`src/rtl/fetch_unit.sv`:
```
// rtl/fetch_unit.sv - instruction fetch stage with PC, valid/ready ibus and IF/ID register
// Optional stall-cycle counter enabled by defining FETCH_PERF_EN.
module fetch_unit #(
    parameter logic [63:0] RESET_PC = 64'h8000_0000
) (
    input  logic        clk,
    input  logic        rst,
    input  logic [5:0]  stall_i,
    input  logic        flush_i,
    input  logic [63:0] redirect_pc_i,
    output logic        ibus_valid_o,
    output logic [63:0] ibus_addr_o,
    input  logic        ibus_ready_i,
    input  logic [31:0] ibus_data_i,
    output logic        stall_req_o,
    output logic        ifid_valid_o,
    output logic [63:0] ifid_pc_o,
    output logic [31:0] ifid_instr_o,
    output logic [63:0] perf_if_stall_o
);
    typedef enum logic [1:0] {S_RESET, S_FETCH, S_HOLD, S_DRAIN} state_t;

    state_t      state;
    logic [63:0] pc;
    logic [63:0] req_addr;
    logic [31:0] buf_data;

    logic        hold;
    logic [63:0] redir;
    logic [63:0] pc_inc;
    logic        unused_bits;

    assign hold        = stall_i[0] | stall_i[1];
    assign redir       = {redirect_pc_i[63:2], 2'b00};
    assign pc_inc      = pc + 64'd4;
    assign unused_bits = ^{stall_i[5:2], redirect_pc_i[1:0]};

    // Bus outputs come only from state and ibus_ready_i, never from stall_i/flush_i.
    assign ibus_valid_o = (state == S_FETCH) || (state == S_DRAIN);
    assign ibus_addr_o  = req_addr;
    assign stall_req_o  = ((state == S_FETCH) && !ibus_ready_i) || (state == S_DRAIN);

    always_ff @(posedge clk or negedge rst) begin
        if (!rst) begin
            state        <= S_RESET;
            pc           <= RESET_PC;
            req_addr     <= 64'd0;
            buf_data     <= 32'd0;
            ifid_valid_o <= 1'b0;
            ifid_pc_o    <= 64'd0;
            ifid_instr_o <= 32'd0;
        end else begin
            case (state)
                S_RESET: begin
                    state    <= S_FETCH;
                    pc       <= flush_i ? redir : pc;
                    req_addr <= flush_i ? redir : pc;
                end
                S_FETCH: begin
                    if (ibus_ready_i) begin
                        if (flush_i) begin
                            pc       <= redir;
                            req_addr <= redir;
                        end else if (!hold) begin
                            pc       <= pc_inc;
                            req_addr <= pc_inc;
                        end else begin
                            buf_data <= ibus_data_i;
                            state    <= S_HOLD;
                        end
                    end else if (flush_i) begin
                        // Request stays on the bus at the old address until accepted.
                        pc    <= redir;
                        state <= S_DRAIN;
                    end
                end
                S_HOLD: begin
                    if (flush_i) begin
                        pc       <= redir;
                        req_addr <= redir;
                        state    <= S_FETCH;
                    end else if (!hold) begin
                        pc       <= pc_inc;
                        req_addr <= pc_inc;
                        state    <= S_FETCH;
                    end
                end
                S_DRAIN: begin
                    if (flush_i) begin
                        pc <= redir;
                    end
                    if (ibus_ready_i) begin
                        req_addr <= flush_i ? redir : pc;
                        state    <= S_FETCH;
                    end
                end
                default: state <= S_RESET;
            endcase

            if (flush_i) begin
                ifid_valid_o <= 1'b0;
            end else if (!hold) begin
                if (state == S_FETCH && ibus_ready_i) begin
                    ifid_valid_o <= 1'b1;
                    ifid_pc_o    <= pc;
                    ifid_instr_o <= ibus_data_i;
                end else if (state == S_HOLD) begin
                    ifid_valid_o <= 1'b1;
                    ifid_pc_o    <= pc;
                    ifid_instr_o <= buf_data;
                end else begin
                    ifid_valid_o <= 1'b0;
                end
            end
        end
    end

`ifdef FETCH_PERF_EN
    logic [63:0] perf_cnt;

    always_ff @(posedge clk or negedge rst) begin
        if (!rst) begin
            perf_cnt <= 64'd0;
        end else if (stall_req_o) begin
            perf_cnt <= perf_cnt + 64'd1;
        end
    end

    assign perf_if_stall_o = perf_cnt;
`else
    assign perf_if_stall_o = 64'd0;
`endif
endmodule
```
`config.mk`:
```
export PLATFORM = asap7
export DESIGN_NAME = fetch_unit
export DESIGN_NICKNAME = d
export VERILOG_FILES = /design/src/rtl/fetch_unit.sv
export SDC_FILE = /design/constraint.sdc
export NUM_CORES = 1
export LEC_CHECK = 0
export ABC_AREA = 1
export BUFFER_PORTS_ARGS = -buffer_cell BUFx2_ASAP7_75t_R
export CORE_MARGIN = 3
export CORE_UTILIZATION = 45
export CORNER = BC
export DETAILED_ROUTE_END_ITERATION = 8
export PLACE_DENSITY = 0.68
export SYNTH_ARGS = -nofsm -noshare
export SYNTH_HDL_FRONTEND = slang
export SYNTH_SLANG_ARGS = --single-unit
export TNS_END_PERCENT = 20
```
`constraint.sdc`:
```
# times in ps, capacitances in fF
create_clock -name clk -period 310 [get_ports clk]
set_clock_uncertainty 5 [all_clocks]
set_input_delay 46.5 -clock clk [delete_from_list [all_inputs] [get_ports clk]]
set_output_delay 46.5 -clock clk [all_outputs]
set_load 2 [all_outputs]
```
`asap7_excerpts/config.mk`:
```
# Some lines of asap7/config.mk
# A value set with ?= is a default, which the design's own settings replace.
export DONT_USE_CELLS          = *x1p*_ASAP7* *xp*_ASAP7*
export DONT_USE_CELLS          += SDF* ICG*
export IO_PLACER_H             ?= M4
export IO_PLACER_V             ?= M5
export PLACE_DENSITY ?= 0.60
export MIN_ROUTING_LAYER       ?= M2
export MIN_CLK_ROUTING_LAYER   ?= M4
export MAX_ROUTING_LAYER       ?= M7
```
`asap7_excerpts/tech.lef`:
```
# Some lines of asap7/lef/asap7_tech_1x_201209.lef
LAYER M1
  TYPE ROUTING ;
  DIRECTION VERTICAL ;
  PITCH 0.036 ;
  WIDTH 0.018 ;
END M1
LAYER M2
  TYPE ROUTING ;
  DIRECTION HORIZONTAL ;
  WIDTH 0.018 ;
  PITCH 0.045 0.036 ;
END M2
LAYER M3
  TYPE ROUTING ;
  DIRECTION VERTICAL ;
  PITCH 0.036 ;
  WIDTH 0.018 ;
END M3
LAYER M4
  TYPE ROUTING ;
  DIRECTION HORIZONTAL ;
  PITCH 0.048 ;
  WIDTH 0.024 ;
END M4
LAYER M5
  TYPE ROUTING ;
  DIRECTION VERTICAL ;
  PITCH 0.048 ;
  WIDTH 0.024 ;
END M5
LAYER M6
  TYPE ROUTING ;
  DIRECTION HORIZONTAL ;
  PITCH 0.064 ;
  WIDTH 0.032 ;
END M6
LAYER M7
  TYPE ROUTING ;
  DIRECTION VERTICAL ;
  PITCH 0.064 ;
  WIDTH 0.032 ;
  TYPE ROUTING ;
  DIRECTION VERTICAL ;
END M7
# Some lines of asap7/lef/asap7sc7p5t_28_R_1x_220121a.lef
SITE asap7sc7p5t
  CLASS CORE ;
  SIZE 0.054 BY 0.270 ;
END asap7sc7p5t
```
`asap7_excerpts/setRC.tcl`:
```
# Some lines of asap7/setRC.tcl
# kohm/um and fF/um, for estimates until the routed wires are extracted.
set_layer_rc -layer M2 -resistance 4.62311E-02 -capacitance 1.84542E-01
set_layer_rc -layer M3 -resistance 3.63251E-02 -capacitance 1.53955E-01
set_layer_rc -layer M4 -resistance 2.03083E-02 -capacitance 1.89434E-01
set_layer_rc -layer M5 -resistance 1.93005E-02 -capacitance 1.71593E-01
set_layer_rc -layer M6 -resistance 1.18619E-02 -capacitance 1.76146E-01
set_layer_rc -layer M7 -resistance 1.25311E-02 -capacitance 1.47030E-01
set_wire_rc -signal -resistance 3.23151E-02 -capacitance 1.73323E-01
set_wire_rc -clock -resistance 5.13971E-02 -capacitance 1.44549E-01
```
`asap7_excerpts/cells.lib`:
```
/* An excerpt, not the whole library; the values are those that the flow read. Cells: for some kinds
   of gate, the type with the most instances after synthesis (run 1). It also covers part of the
   worst setup path after synthesis (run 1). Some of that path's arcs have their delay table, in
   full. Units and nominal conditions, the same in each file, are given once. Everything else is
   left out. */
/* asap7/lib/NLDM/asap7sc7p5t_AO_RVT_FF_nldm_211120.lib.gz */
library (asap7sc7p5t_AO_RVT_FF_nldm_211120) {
  delay_model : table_lookup;
  capacitive_load_unit (1,ff);
  leakage_power_unit : "1pW";
  time_unit : "1ps";
  voltage_unit : "1V";
  nom_temperature : 0;
  nom_voltage : 0.77;
  operating_conditions (PVT_0P77V_0C) {
    process : 1;
    temperature : 0;
    voltage : 0.77;
  }
  cell (AO21x1_ASAP7_75t_R) {
    area : 0.08748;
    leakage_power () {
      value : 82.0151;
    }
    pin (Y) {
      direction : output;
      function : "(A1 * A2) + (B)";
    }
    pin (A1) {
      direction : input;
      capacitance : 0.620008;
    }
    pin (A2) {
      direction : input;
      capacitance : 0.634173;
    }
    pin (B) {
      direction : input;
      capacitance : 0.634463;
    }
  }
}
/* asap7/lib/NLDM/asap7sc7p5t_INVBUF_RVT_FF_nldm_220122.lib.gz */
library (asap7sc7p5t_INVBUF_RVT_FF_nldm_211120) {
  cell (INVx1_ASAP7_75t_R) {
    area : 0.04374;
    leakage_power () {
      value : 32.6162;
    }
    pin (Y) {
      direction : output;
      function : "!A";
    }
    pin (A) {
      direction : input;
      capacitance : 0.683716;
    }
  }
}
/* asap7/lib/NLDM/asap7sc7p5t_SIMPLE_RVT_FF_nldm_211120.lib.gz */
library (asap7sc7p5t_SIMPLE_RVT_FF_nldm_250407) {
  lu_table_template (delay_template_7x7) {
    variable_1 : input_net_transition;
    variable_2 : total_output_net_capacitance;
  }
  cell (NAND2x1_ASAP7_75t_R) {
    area : 0.08748;
    cell_leakage_power : 73.0228;
    leakage_power () {
      value : 73.0228;
    }
    pin (Y) {
      direction : output;
      function : "(!A) + (!B)";
    }
    pin (A) {
      direction : input;
      capacitance : 1.07898;
    }
    pin (B) {
      direction : input;
      capacitance : 1.08055;
    }
  }
  cell (NOR2x1_ASAP7_75t_R) {
    area : 0.08748;
    cell_leakage_power : 45.8729;
    leakage_power () {
      value : 45.8729;
    }
    pin (Y) {
      direction : output;
      function : "(!A * !B)";
    }
    pin (A) {
      direction : input;
      capacitance : 1.08944;
    }
    pin (B) {
      direction : input;
      capacitance : 1.10419;
    }
  }
  cell (NOR2x2_ASAP7_75t_R) {
    area : 0.1458;
    pin (Y) {
      direction : output;
      function : "(!A * !B)";
      timing () {
        related_pin : "B";
        timing_sense : negative_unate;
        timing_type : combinational;
        cell_fall (delay_template_7x7) {
          index_1 ("5, 10, 20, 40, 80, 160, 320");
          index_2 ("1.44, 2.88, 5.76, 11.52, 23.04, 46.08, 92.16");
          values ( \
            "5.86813, 7.70801, 11.1926, 17.9782, 31.4243, 58.2218, 111.784", \
            "7.20706, 9.18673, 12.7118, 19.545, 33.0224, 59.8424, 113.377", \
            "8.93499, 11.553, 15.7468, 22.679, 36.2024, 63.0602, 116.682", \
            "11.2469, 14.6501, 20.1329, 28.7236, 42.6161, 69.531, 123.135", \
            "14.3224, 18.793, 26.023, 37.358, 54.6758, 82.4575, 136.105", \
            "18.4472, 24.3319, 33.7411, 48.7668, 71.5415, 106.529, 162.142", \
            "23.7494, 31.6237, 44.0818, 63.6772, 93.9787, 140.067, 210.148" \
          );
        }
      }
    }
    pin (A) {
      direction : input;
      capacitance : 2.10831;
    }
    pin (B) {
      direction : input;
      capacitance : 2.22658;
    }
  }
}
/* asap7/lib/NLDM/asap7sc7p5t_SEQ_RVT_FF_nldm_220123.lib */
library (asap7sc7p5t_SEQ_RVT_FF_nldm_220123) {
  lu_table_template (delay_template_7x7) {
    variable_1 : input_net_transition;
    variable_2 : total_output_net_capacitance;
  }
  cell (DFFASRHQNx1_ASAP7_75t_R) {
    area : 0.37908;
    leakage_power () {
      value : 190.671;
    }
    pin (QN) {
      direction : output;
      function : "IQN";
      timing () {
        related_pin : "CLK";
        timing_sense : non_unate;
        timing_type : rising_edge;
        cell_rise (delay_template_7x7) {
          index_1 ("5, 10, 20, 40, 80, 160, 320");
          index_2 ("0.72, 1.44, 2.88, 5.76, 11.52, 23.04, 46.08");
          values ( \
            "36.9439, 40.4758, 46.3054, 55.9834, 72.4464, 103.23, 163.707", \
            "38.459, 42.001, 47.8334, 57.5094, 74.0094, 104.727, 165.441", \
            "41.1668, 44.7092, 50.5411, 60.2201, 76.7139, 107.432, 168.159", \
            "45.1073, 48.6359, 54.4694, 64.1477, 80.6348, 111.372, 172.001", \
            "50.24, 53.786, 59.6159, 69.2883, 85.7843, 116.456, 177.253", \
            "56.9003, 60.432, 66.263, 75.9417, 92.3965, 123.158, 183.723", \
            "64.9872, 68.507, 74.3301, 83.9773, 100.474, 131.281, 191.669" \
          );
        }
      }
    }
    pin (CLK) {
      direction : input;
      capacitance : 0.503152;
    }
    pin (D) {
      direction : input;
      capacitance : 0.623429;
    }
    pin (RESETN) {
      direction : input;
      capacitance : 0.802909;
    }
    pin (SETN) {
      direction : input;
      capacitance : 1.16446;
    }
    ff (IQN,IQNN) {
      clear : "!SETN";
      clocked_on : "CLK";
      next_state : "!D";
      preset : "!RESETN";
    }
  }
}
```
## Cells and area after synthesis (run 1), for the excerpt's cell types

Cells by type:

| library cell | number | area of all instances (µm²) |
|---|---|---|
| INVx1 | 313 | 13.691 |
| NOR2x1 | 303 | 26.506 |
| DFFASRHQNx1 | 259 | 98.182 |
| AO21x1 | 245 | 21.433 |
| NAND2x1 | 172 | 15.047 |
| NOR2x2 | 17 | 2.479 |
| other types (33) | 526 | 55.098 |
| total | 1835 | 232.434 |

## Slew, load and delay along the worst setup path after synthesis (run 1)

No wires, ideal clock.

| launch | value |
|---|---|
| path kind | register -> register |
| launch clock arrival | 0.0 ps |

Arcs:

| library cell | timing arc | transitions | input slew (ps) | fanout | load (fF) | arc delay (ps) |
|---|---|---|---|---|---|---|
| DFFASRHQNx1 | CLK to QN | rise to rise | 0.0 | 6 | 5.18 | 52.5 |
| NOR2x1 | B to Y | rise to fall | 40.5 | 3 | 4.16 | 23.9 |
| NAND2x1 | A to Y | fall to rise | 29.7 | 2 | 2.16 | 19.4 |
| NOR2x1 | B to Y | rise to fall | 22.7 | 1 | 1.08 | 10.5 |
| NAND2x1 | B to Y | fall to rise | 12.9 | 1 | 2.23 | 13.0 |
| NOR2x2 | B to Y | rise to fall | 19.7 | 7 | 7.79 | 18.1 |
| NAND2x2 | B to Y | fall to rise | 25.4 | 5 | 5.79 | 19.0 |
| NOR2x1 | B to Y | rise to fall | 23.8 | 1 | 1.00 | 10.3 |
| XOR2x2 | A to Y | fall to rise | 12.1 | 2 | 1.70 | 26.0 |
| NAND2x1 | B to Y | rise to fall | 9.9 | 1 | 1.09 | 7.1 |
| AOI21x1 | A2 to Y | fall to rise | 11.4 | 1 | 0.62 | 8.7 |

| at the end point | value |
|---|---|
| data arrival time | 208.4 ps |
| data required time | 289.9 ps |
| setup slack | 81.5 ps |

==> results.toml, run 1 <==
[run_status]
status = "finished, violations left"
violations = "negative hold slack"

[detailed_routing]
wirelength_um = 6290
drc = 0
vias_per_cell = 6.75
final_antenna_net_count = 0
dr.first_iter.drc_count = 390
first_pass_iters = 3
via_count = 17100
wl_per_cell_um = 2.48

[cts]
clkTransAtPathRegs_ps = 14
cts_max_level = 1
clkSinkCount = 259
numCtsBuffers = 16
insertion_delay_ps = 69
clock_path_buffers = 3
clockRootBuffer = "BUFx8"
cts_tree = "built"
cts_setup_buffers = 0

[worst_setup_path]
max_stage_delay_ps = 52
r2r_slack_ps = 24
critical_path_class = "register to register"
path_max_fanout = 30
path_cells = "INVx1, NAND2x1, NAND2x2, NAND2x2, AND2x4, INVx2, AO21x1, AO21x1, OAI21x1"
crit_start = "state[1]"
r2r.worst_path.cells = 9
r2r-start = "state[1]"
arrival_ps = 331
worstPathRequired_ps = 355
worstSetupEndpointType = "register"
critPathSlowestCell = "DFFASRHQNx1"
cp-start-kind = "register"
r2r-end = "ibus_addr_o[6]"

[synth]
synthDistinctLibCells = 39
netlist_instances = 1835
yosysSeqAreaShare_pct = 42.2
ys_warn_count = 1
ys_ff_latch = 259
netlist_area_um2 = 232
synth.avg_cell_area_um2 = 0.127

[floorplanning]
core_um2 = 508
die_x_um = 28.7
die_h_um = 28.7
die_area_um2 = 825
pin_count = 333
start_util_pct = 45.7
placementRows = 83

[global_route]
use_m4_pct = 4.65
m3_usage_pct = 17.2
grt_max_degree = 75
m2_usage_pct = 18.5
grt_pass1_wl_um = 9230
grt.overflow.total = 0
first_global_vias = 15600
grt.total_usage_pct = 8.84
busiest_layer = "M2"

[placement]
hpwlAfterDp_um = 4900
numPortBuffers = 262
gp_congestion = 0.584
placed_cells = 2462

[final_layout]
nFillCells = 2794
final_common_cell = "INVx1"
layout.nets = 2469
final_cell_mix = "313 x INVx1, 310 x BUFx2, 303 x NOR2x1"
layout-drive-gt1-share_pct = 24.8
syn2layout_area_growth_pct = 17.0
n_antenna_cell = 0
fin_cells = 2537

[worst_hold_path]
min_path_type = "primary input to asynchronous set/reset pin"

[sta]
maxSlewViolCount = 0
post-route-period-util_pct = 92.2
rsz0062_at_grt = "no"
hold_violations = 4
final.setup.tns_ps = 0
fmax_mhz = 3500
slew_headroom_pct = 39.7
setup_viol = 0
fin_crit_ps = 286
tightest_slew_ps = 193
fin_worst_hold_slack_ps = -1.27

[power]
cellLeakagePower_uw = 0.127
ir_drop_mv = 6.93
pwr_density_cell_nw_per_um2 = 21900

[flow_run]
cap_violations = 0
[cell type report]
class	instances	area (um2)	share of cell area, %
inverter	318	14.0	5.16
clock inverter	2	0.190	0.0697
multi-input combinational	1090	107	39.4
tie	323	14.1	5.19
sequential	259	98.2	36.1
timing repair buffer	355	27.2	9.98
tap	166	4.84	1.78
clock buffer	24	6.25	2.30
[cell families (layout without fill, tap and decap cells)]
group	after synthesis	in the layout	synth area share, %
other	2	323	0.0376
and+or+nand+nor	584	584	23.2
buffers and inverters	484	699	11.6
DFF	259	259	42.2
xor gates and xnor gates	36	36	2.50
AOI/OAI and AO/OA	470	470	20.4
[state kept, by name (all words and copies together), names as in the netlist]
signal        count
ibus_addr_o      64
ifid_pc_o        64
pc               64
buf_data         32
ifid_instr_o     32
state             2
ifid_valid_o      1
[per-stage QoR]
step / hold WS, ps / worst slack (ps) / cell area (um2) / total power, uW / utilization, %
global route: 0.318 / 10.2 / 272 / 6170 / 53.5
global placement: 33.3 / 27.2 / 262 / 4930 / 51.6
finish: -1.27 / 24.1 / 272 / 5950 / 53.5
floorplan: 15.7 / 81.5 / 246 / 4180 / -
CTS: 0.0503 / 22.3 / 272 / 5990 / 53.5
detailed placement: 33.6 / 24.6 / 262 / 4960 / 51.6
[metal layers]
layer  wire, um  vias up
M2         2140     9370
M6            0        0
M7            0        -
M3         2890     1134
M4          883      242
M1            -     6369
M5          374        2
[synth_stat cells (all sizes together)]
| master | instances | share of area [%] |
|---|---|---|
| AOI21 | 46 | 2.3 |
| XNOR2 | 1 | 0.069 |
| NOR3 | 2 | 0.14 |
| OAI22 | 6 | 0.38 |
| NOR2 | 320 | 12 |
| BUF | 166 | 5.6 |
| OA21 | 66 | 2.9 |
| OR2 | 4 | 0.15 |
| XOR2 | 35 | 2.4 |
| AO21 | 246 | 9.3 |
| DFFASRHQN | 259 | 42 |
| OR4 | 23 | 1.0 |
| OR3 | 1 | 0.038 |
| AOI211 | 1 | 0.075 |
| AO221 | 5 | 0.31 |
| OAI21 | 43 | 2.2 |
| AND3 | 11 | 0.41 |
| AND2 | 27 | 1.1 |
| OA211 | 36 | 1.8 |
| NAND2 | 189 | 7.5 |
| AND4 | 5 | 0.22 |
| NAND3 | 2 | 0.14 |
| INV | 318 | 6.0 |
| AO22 | 16 | 0.90 |
| TIEHI | 1 | 0.019 |
| AOI22 | 4 | 0.25 |
| TIELO | 1 | 0.019 |
| OA22 | 1 | 0.063 |
[where the power goes]
part           switching (uW)  internal [uW]
registers                 338           1950
clock network             460            565
logic                    1460           1170
[timing repair]
action,4_1_cts,5_1_grt
setup endpoints to repair,0,0
resized for setup,0,0
hold buffers,45,4
hold endpoints to repair,79,4
[how the worst max path moves through the flow]
stage,to,cells after the start,slack [ps]
after detailed placement,ibus_addr_o[6],9,25
after CTS,ibus_addr_o[6],9,22
after floorplan,ibus_addr_o[48],10,81
after global placement,ibus_addr_o[6],9,27
final,ibus_addr_o[6],9,24
after global routing,ibus_addr_o[6],9,10
[critical path, delay by kind of cell, from the launching register on]
| family | cells | cell delay (ps) |
|---|---|---|
| compound gates | 3 | 51 |
| flops | 1 | 52 |
| simple gates | 4 | 95 |
| buf+inv | 2 | 57 |
Power figures use the tool's default switching activity.
==> run 2: changes to the inputs <==
--- a/config.mk
+++ b/config.mk
@@ -5,7 +5,6 @@
 export SDC_FILE = /design/constraint.sdc
 export NUM_CORES = 1
 export LEC_CHECK = 0
-export ABC_AREA = 1
 export BUFFER_PORTS_ARGS = -buffer_cell BUFx2_ASAP7_75t_R
 export CORE_MARGIN = 3
 export CORE_UTILIZATION = 45
==> run 2 against run 1 <==
- final cell count fell by 7.2%
- sequential power fell by 15%
- first-iteration DRC count rose by 3.1%
- core utilization rose by 2.3 points
- critical path type unchanged
- largest cell class is now flip-flops and latches
- critical path depth fell by 2
- flip-flop and latch count did not move
- fmax fell by 2.3%
- area after synthesis fell by 7.4%
- die area fell by 5.9%
- the flow now finishes without violations
- register-to-register slack got worse by 7 ps
- setup slack got worse by 6.8 ps
- design area fell by 3.3%
- largest power group is now sequential cells
==> results.toml, run 2 <==
[sta]
tightest_slew_ps = 180
final.setup.tns_ps = 0
rsz0062_at_grt = "no"
maxSlewViolCount = 0
setup_viol = 0
hold_violations = 0
fin_ws_ps = 17.3
slew_headroom_pct = 43.7
fin_crit_ps = 293
fmax_mhz = 3420
post-route-period-util_pct = 94.4

[global_route]
grt.overflow.total = 0
grt_pass1_wl_um = 9060
first_global_vias = 15200
grt.total_usage_pct = 9.20
grt_max_degree = 78

[detailed_routing]
vias_per_cell = 7.15
first_pass_iters = 4
via_count = 16800
wirelength_um = 6220
drc = 0
wl_per_cell_um = 2.64
dr.first_iter.drc_count = 402
final_antenna_net_count = 0

[power]
ir_drop_mv = 9.71
pwr_density_cell_nw_per_um2 = 18600
cellLeakagePower_uw = 0.130
total_power_uw = 4900

[run_status]
status = "completed"

[worst_setup_path]
r2r-end = "pc[52]"
r2r_slack_ps = 17
r2r.worst_path.cells = 7
critical_path_class = "register to register"
arrival_ps = 337
path_max_fanout = 9
r2r-start = "pc[17]"
cp-start-kind = "register"
crit_top_cell = "OR5x1"
path_cells = "OR5x1, OR5x1, OR4x1, BUFx3, NOR3x1, OA211x2, AO21x1"
worstPathRequired_ps = 354
critPathSlowestCell = "OR4x1"
max_stage_delay_ps = 52
worstSetupEndpointType = "register"
cp-endpoint = "pc[52]"
crit_start = "pc[17]"

[synth]
ys_top_cells_by_area = "DFFASRHQNx1 46%, OA21x2 5.9%, BUFx2 5.9%, NAND2x1 5.7%, AO21x1 5.6%"
ys_ff_latch = 259
async_flop_share_pct = 100
ys.flop_type = "DFFASRHQNx1"
synthTopCellsByCount = "259 x DFFASRHQNx1, 198 x INVx1, 173 x BUFx2"
netlist_instances = 1568
ys_warn_count = 1
netlist_area_um2 = 215
synth_top_area_share_pct = 45.6
synth_most_common_cell = "DFFASRHQNx1"
synth.avg_cell_area_um2 = 0.137
synth.largest_area_cell = "DFFASRHQNx1"
yosysSeqAreaShare_pct = 45.6
synthDistinctLibCells = 36

[final_layout]
n_antenna_cell = 0
final_cell_area_um2 = 263
final_common_cell = "BUFx2"
syn2layout_area_growth_pct = 22.3
layout-drive-gt1-share_pct = 35.9
layout.nets = 2291
final_cell_mix = "375 x BUFx2, 259 x DFFASRHQNx1, 259 x TIEHIx1"
nFillCells = 2513

[cts]
numCtsBuffers = 16
clock_path_buffers = 3
clkSinkCount = 259
cts_setup_buffers = 0
clockRootBuffer = "BUFx8"
cts_max_level = 1
insertion_delay_ps = 66
cts_tree = "built"
clkTransAtPathRegs_ps = 15

[floorplanning]
die_area_um2 = 777
core_um2 = 471
pin_count = 333
placementRows = 80
start_util_pct = 45.7
die_x_um = 27.9
die_h_um = 27.9

[placement]
hpwlAfterDp_um = 4690
place_area_um2 = 248
gp_congestion = 0.573
numPortBuffers = 262
pre_cts_slack_ps = 26.2

[worst_hold_path]
min_path_type = "primary input to register"

[flow_run]
cap_violations = 0
run 2: per-stage QoR:
step	hold WS (ps)	cells	util (%)
6_report	1.93	2355	55.8
5_1_grt	0.120	2355	55.8
4_1_cts	0.0816	2351	55.8
3_5_place_dp	33.7	2214	52.7
3_3_place_gp	33.6	2214	52.7
2_1_floorplan	15.7	1889	-
run 2: kinds of logic (layout without fill, tap and decap cells):
logic type,Yosys count,count (layout),share of synthesized area [%]
AOI/OAI and AO/OA,476,476,23.9
DFF,259,259,45.6
and+or+nand+nor,420,420,17.7
xor gates and xnor gates,34,34,2.53
other,2,323,0.0406
buffers and inverters,377,683,10.2
run 2: power by group:
group | switching, uW | internal, uW | total [uW]
logic | 993 | 926 | 1920
clock network | 487 | 542 | 1030
registers | 244 | 1710 | 1950
total | 1720 | 3170 | 4900
run 2: cell type report:
type | count | area, um2 | share of cell area [%]
Sequential cell | 259 | 98.2 | 37.3
Multi-Input combinational cell | 930 | 95.2 | 36.2
Inverter | 198 | 8.69 | 3.30
Tap cell | 160 | 4.67 | 1.77
Clock inverter | 7 | 0.875 | 0.332
Timing Repair Buffer | 457 | 35.6 | 13.5
Clock buffer | 21 | 5.79 | 2.20
Tie cell | 323 | 14.1 | 5.37
run 2: worst min path at each step:
| stage | cells after the start | start | end |
|---|---|---|---|
| floorplan | 0 | rst | pc[31] |
| global placement | 1 | ibus_addr_o[23] | ibus_addr_o[23] |
| detailed placement | 1 | ibus_addr_o[23] | ibus_addr_o[23] |
| CTS | 3 | redirect_pc_i[42] | pc[42] |
| global route | 3 | redirect_pc_i[3] | pc[3] |
| finish | 3 | redirect_pc_i[42] | pc[42] |
run 2: routing by layer:
layer	wire [um]	vias to the layer above	track usage, %
M7	0	-	0
M6	0	0	0
M5	356	6	2.82
M4	877	244	4.35
M3	2940	1173	18.6
M2	2040	9370	19.2
M1	-	6050	-
run 2: critical path: cells and delay by family (launching register included):
family                 cells  cell delay (ps)
AOI/OAI and AO/OA          2               37
and+or+nand+nor            4              149
buffers and inverters      1               27
DFF                        1               51
run 2: what timing repair did:
| action | CTS | global route |
|---|---|---|
| resized for setup | 0 | 0 |
| hold buffers | 109 | 4 |
| endpoints found under the hold margin | 122 | 6 |
==> run 3: changes to the inputs <==
--- a/config.mk
+++ b/config.mk
@@ -10,6 +10,7 @@
 export CORE_UTILIZATION = 45
 export CORNER = BC
 export DETAILED_ROUTE_END_ITERATION = 8
+export HOLD_SLACK_MARGIN = 6.0
 export PLACE_DENSITY = 0.68
 export SYNTH_ARGS = -nofsm -noshare
 export SYNTH_HDL_FRONTEND = slang
==> run 3 against run 2 <==
- wire length is essentially flat
- die area is the same
- critical path depth rose by 1
- setup slack improved by 0.57 ps
- hold slack better by 7.2 ps
- design area is 0.61% higher
- via count rose by 0.15%
- register-to-register slack hardly changed
- global-route usage barely moved
- sequential share of layout area down 0.23 points
- largest cell class unchanged
- largest power group unchanged
==> results.toml, run 3 (synthesis results as in run 2) <==
[worst_setup_path]
crit_family = "simple AND/OR/NAND/NOR gates"
r2r_slack_ps = 18
r2r.worst_path.cells = 8
cp-start-kind = "register"
path_max_fanout = 12
arrival_ps = 336
max_stage_delay_ps = 44
r2r-end = "ibus_addr_o[47]"
crit_top_cell = "BUFx3"
critPathSlowestCell = "DFFASRHQNx1"
path_cells = "OR5x1, BUFx3, OR3x1, BUFx3, NOR3x1, AND2x2, XNOR2x2, OA211x2"
worstSetupEndpointType = "register"
crit_buf_inv = 2
worstPathRequired_ps = 354
critical_path_class = "register to register"
r2r-start = "pc[6]"

[final_layout]
layout-drive-gt1-share_pct = 36.5
register_area_um2 = 98.2
multi_input_area_um2 = 95.2
layout.nets = 2313
syn2layout_area_growth_pct = 23.0
n_antenna_cell = 0
nFillCells = 2513
final_cell_mix = "397 x BUFx2, 259 x DFFASRHQNx1, 259 x TIEHIx1"
final_common_cell = "BUFx2"
fin_util_pct = 56.2

[cts]
numCtsBuffers = 16
cts_max_level = 1
clockRootBuffer = "BUFx8"
clkSinkCount = 259
clkTransAtPathRegs_ps = 19
cts_setup_buffers = 0
postCtsResizedCells = 0
insertion_delay_ps = 66
clock_path_buffers = 3
cts_tree = "built"

[sta]
post-route-period-util_pct = 94.2
tightest_slew_ps = 176
fin_worst_hold_slack_ps = 9.15
rsz0062_at_grt = "no"
slew_headroom_pct = 45.1
hold_violations = 0
final.setup.tns_ps = 0
setup_viol = 0
fin_crit_ps = 292
maxSlewViolCount = 0
fmax_mhz = 3420

[floorplanning]
die_area_um2 = 777
pin_count = 333
placementRows = 80
die_x_um = 27.9
die_h_um = 27.9
core_um2 = 471
start_util_pct = 45.7

[power]
ir_drop_mv = 9.68
power_frac_clock_pct = 20.9
p_sw_uw = 1720
pwr_density_cell_nw_per_um2 = 18500
cellLeakagePower_uw = 0.131
swShare_pct = 35.1
p_seq_share_pct = 39.8
combPwrFrac_pct = 39.3
internal_power_uw = 3180

[global_route]
grt.total_usage_pct = 9.23
grt_max_degree = 78
grt_pass1_wl_um = 9100
first_global_vias = 15300
grt.overflow.total = 0

[worst_hold_path]
min_from = "ibus_data_i[17]"
min_path_type = "primary input to register"
min_path_cells = 4
hold_end = "buf_data[17]"

[flow_run]
cap_violations = 0

[detailed_routing]
wl_per_cell_um = 2.62
via_count = 16900
drc = 0
wirelength_um = 6230
vias_per_cell = 7.10
first_pass_iters = 4
final_antenna_net_count = 0
dr.first_iter.drc_count = 391

[placement]
numPortBuffers = 262
gp_congestion = 0.573
hpwlAfterDp_um = 4690

[run_status]
status = "completed"
run 3: repair_timing:
item | 4_1_cts | 5_1_grt
setup endpoints to repair | 0 | 0
endpoints found under the hold margin | 176 | 1
hold buffers | 134 | 1
run 3: worst max-delay path by stage:
| stage | startpoint | end | slack (ps) | depth (start not counted) |
|---|---|---|---|---|
| after floorplan | pc[5] | pc[60] | 26 | 9 |
| after global placement | pc[17] | ibus_addr_o[59] | 29 | 6 |
| after detailed placement | pc[17] | pc[59] | 26 | 6 |
| after CTS | pc[17] | pc[59] | 21 | 6 |
| after global routing | pc[6] | ibus_addr_o[47] | 14 | 8 |
| final | pc[6] | ibus_addr_o[47] | 18 | 8 |
run 3: power groups by stage:
stage	Combinational [uW]	Clock, uW	Sequential (uW)
5_1_grt	2030	1070	1970
4_1_cts	1950	1030	1950
3_3_place_gp	1890	0	1970
6_report	1920	1030	1950
2_1_floorplan	1320	0	1950
3_5_place_dp	1900	0	1980
run 3: metal layers:
metal  track usage [%]  up-vias  wire [um]
M2                19.4     9349       2030
M7                   0        -          0
M6                   0        0          0
M1                   -     6094          -
M5                2.75        4        345
M3                18.8     1198       2970
M4                4.21      224        886
run 3: through the flow:
step	cells	instance area [um2]	setup WS, ps	power [uW]
4_1_cts	2376	265	21.5	4930
3_5_place_dp	2214	248	26.2	3880
5_1_grt	2377	265	13.6	5070
2_1_floorplan	1889	229	25.8	3270
3_3_place_gp	2214	248	28.6	3860
6_report	2377	265	17.9	4900
run 3: area by class of cell:
type / instances / area share [%]
Timing Repair Buffer: 479 / 14.1
Tap cell: 160 / 1.76
Sequential cell: 259 / 37.1
Clock buffer: 21 / 2.19
Inverter: 198 / 3.28
Multi-Input combinational cell: 930 / 36.0
Tie cell: 323 / 5.34
Clock inverter: 7 / 0.330
run 3: worst reg2reg max path, stage delays in order, from the launching register on:
cell	delay (ps)
DFFASRHQNx1	44
OR5x1	38
BUFx3	24
OR3x1	29
BUFx3	26
NOR3x1	40
AND2x2	27
XNOR2x2	23
OA211x2	19
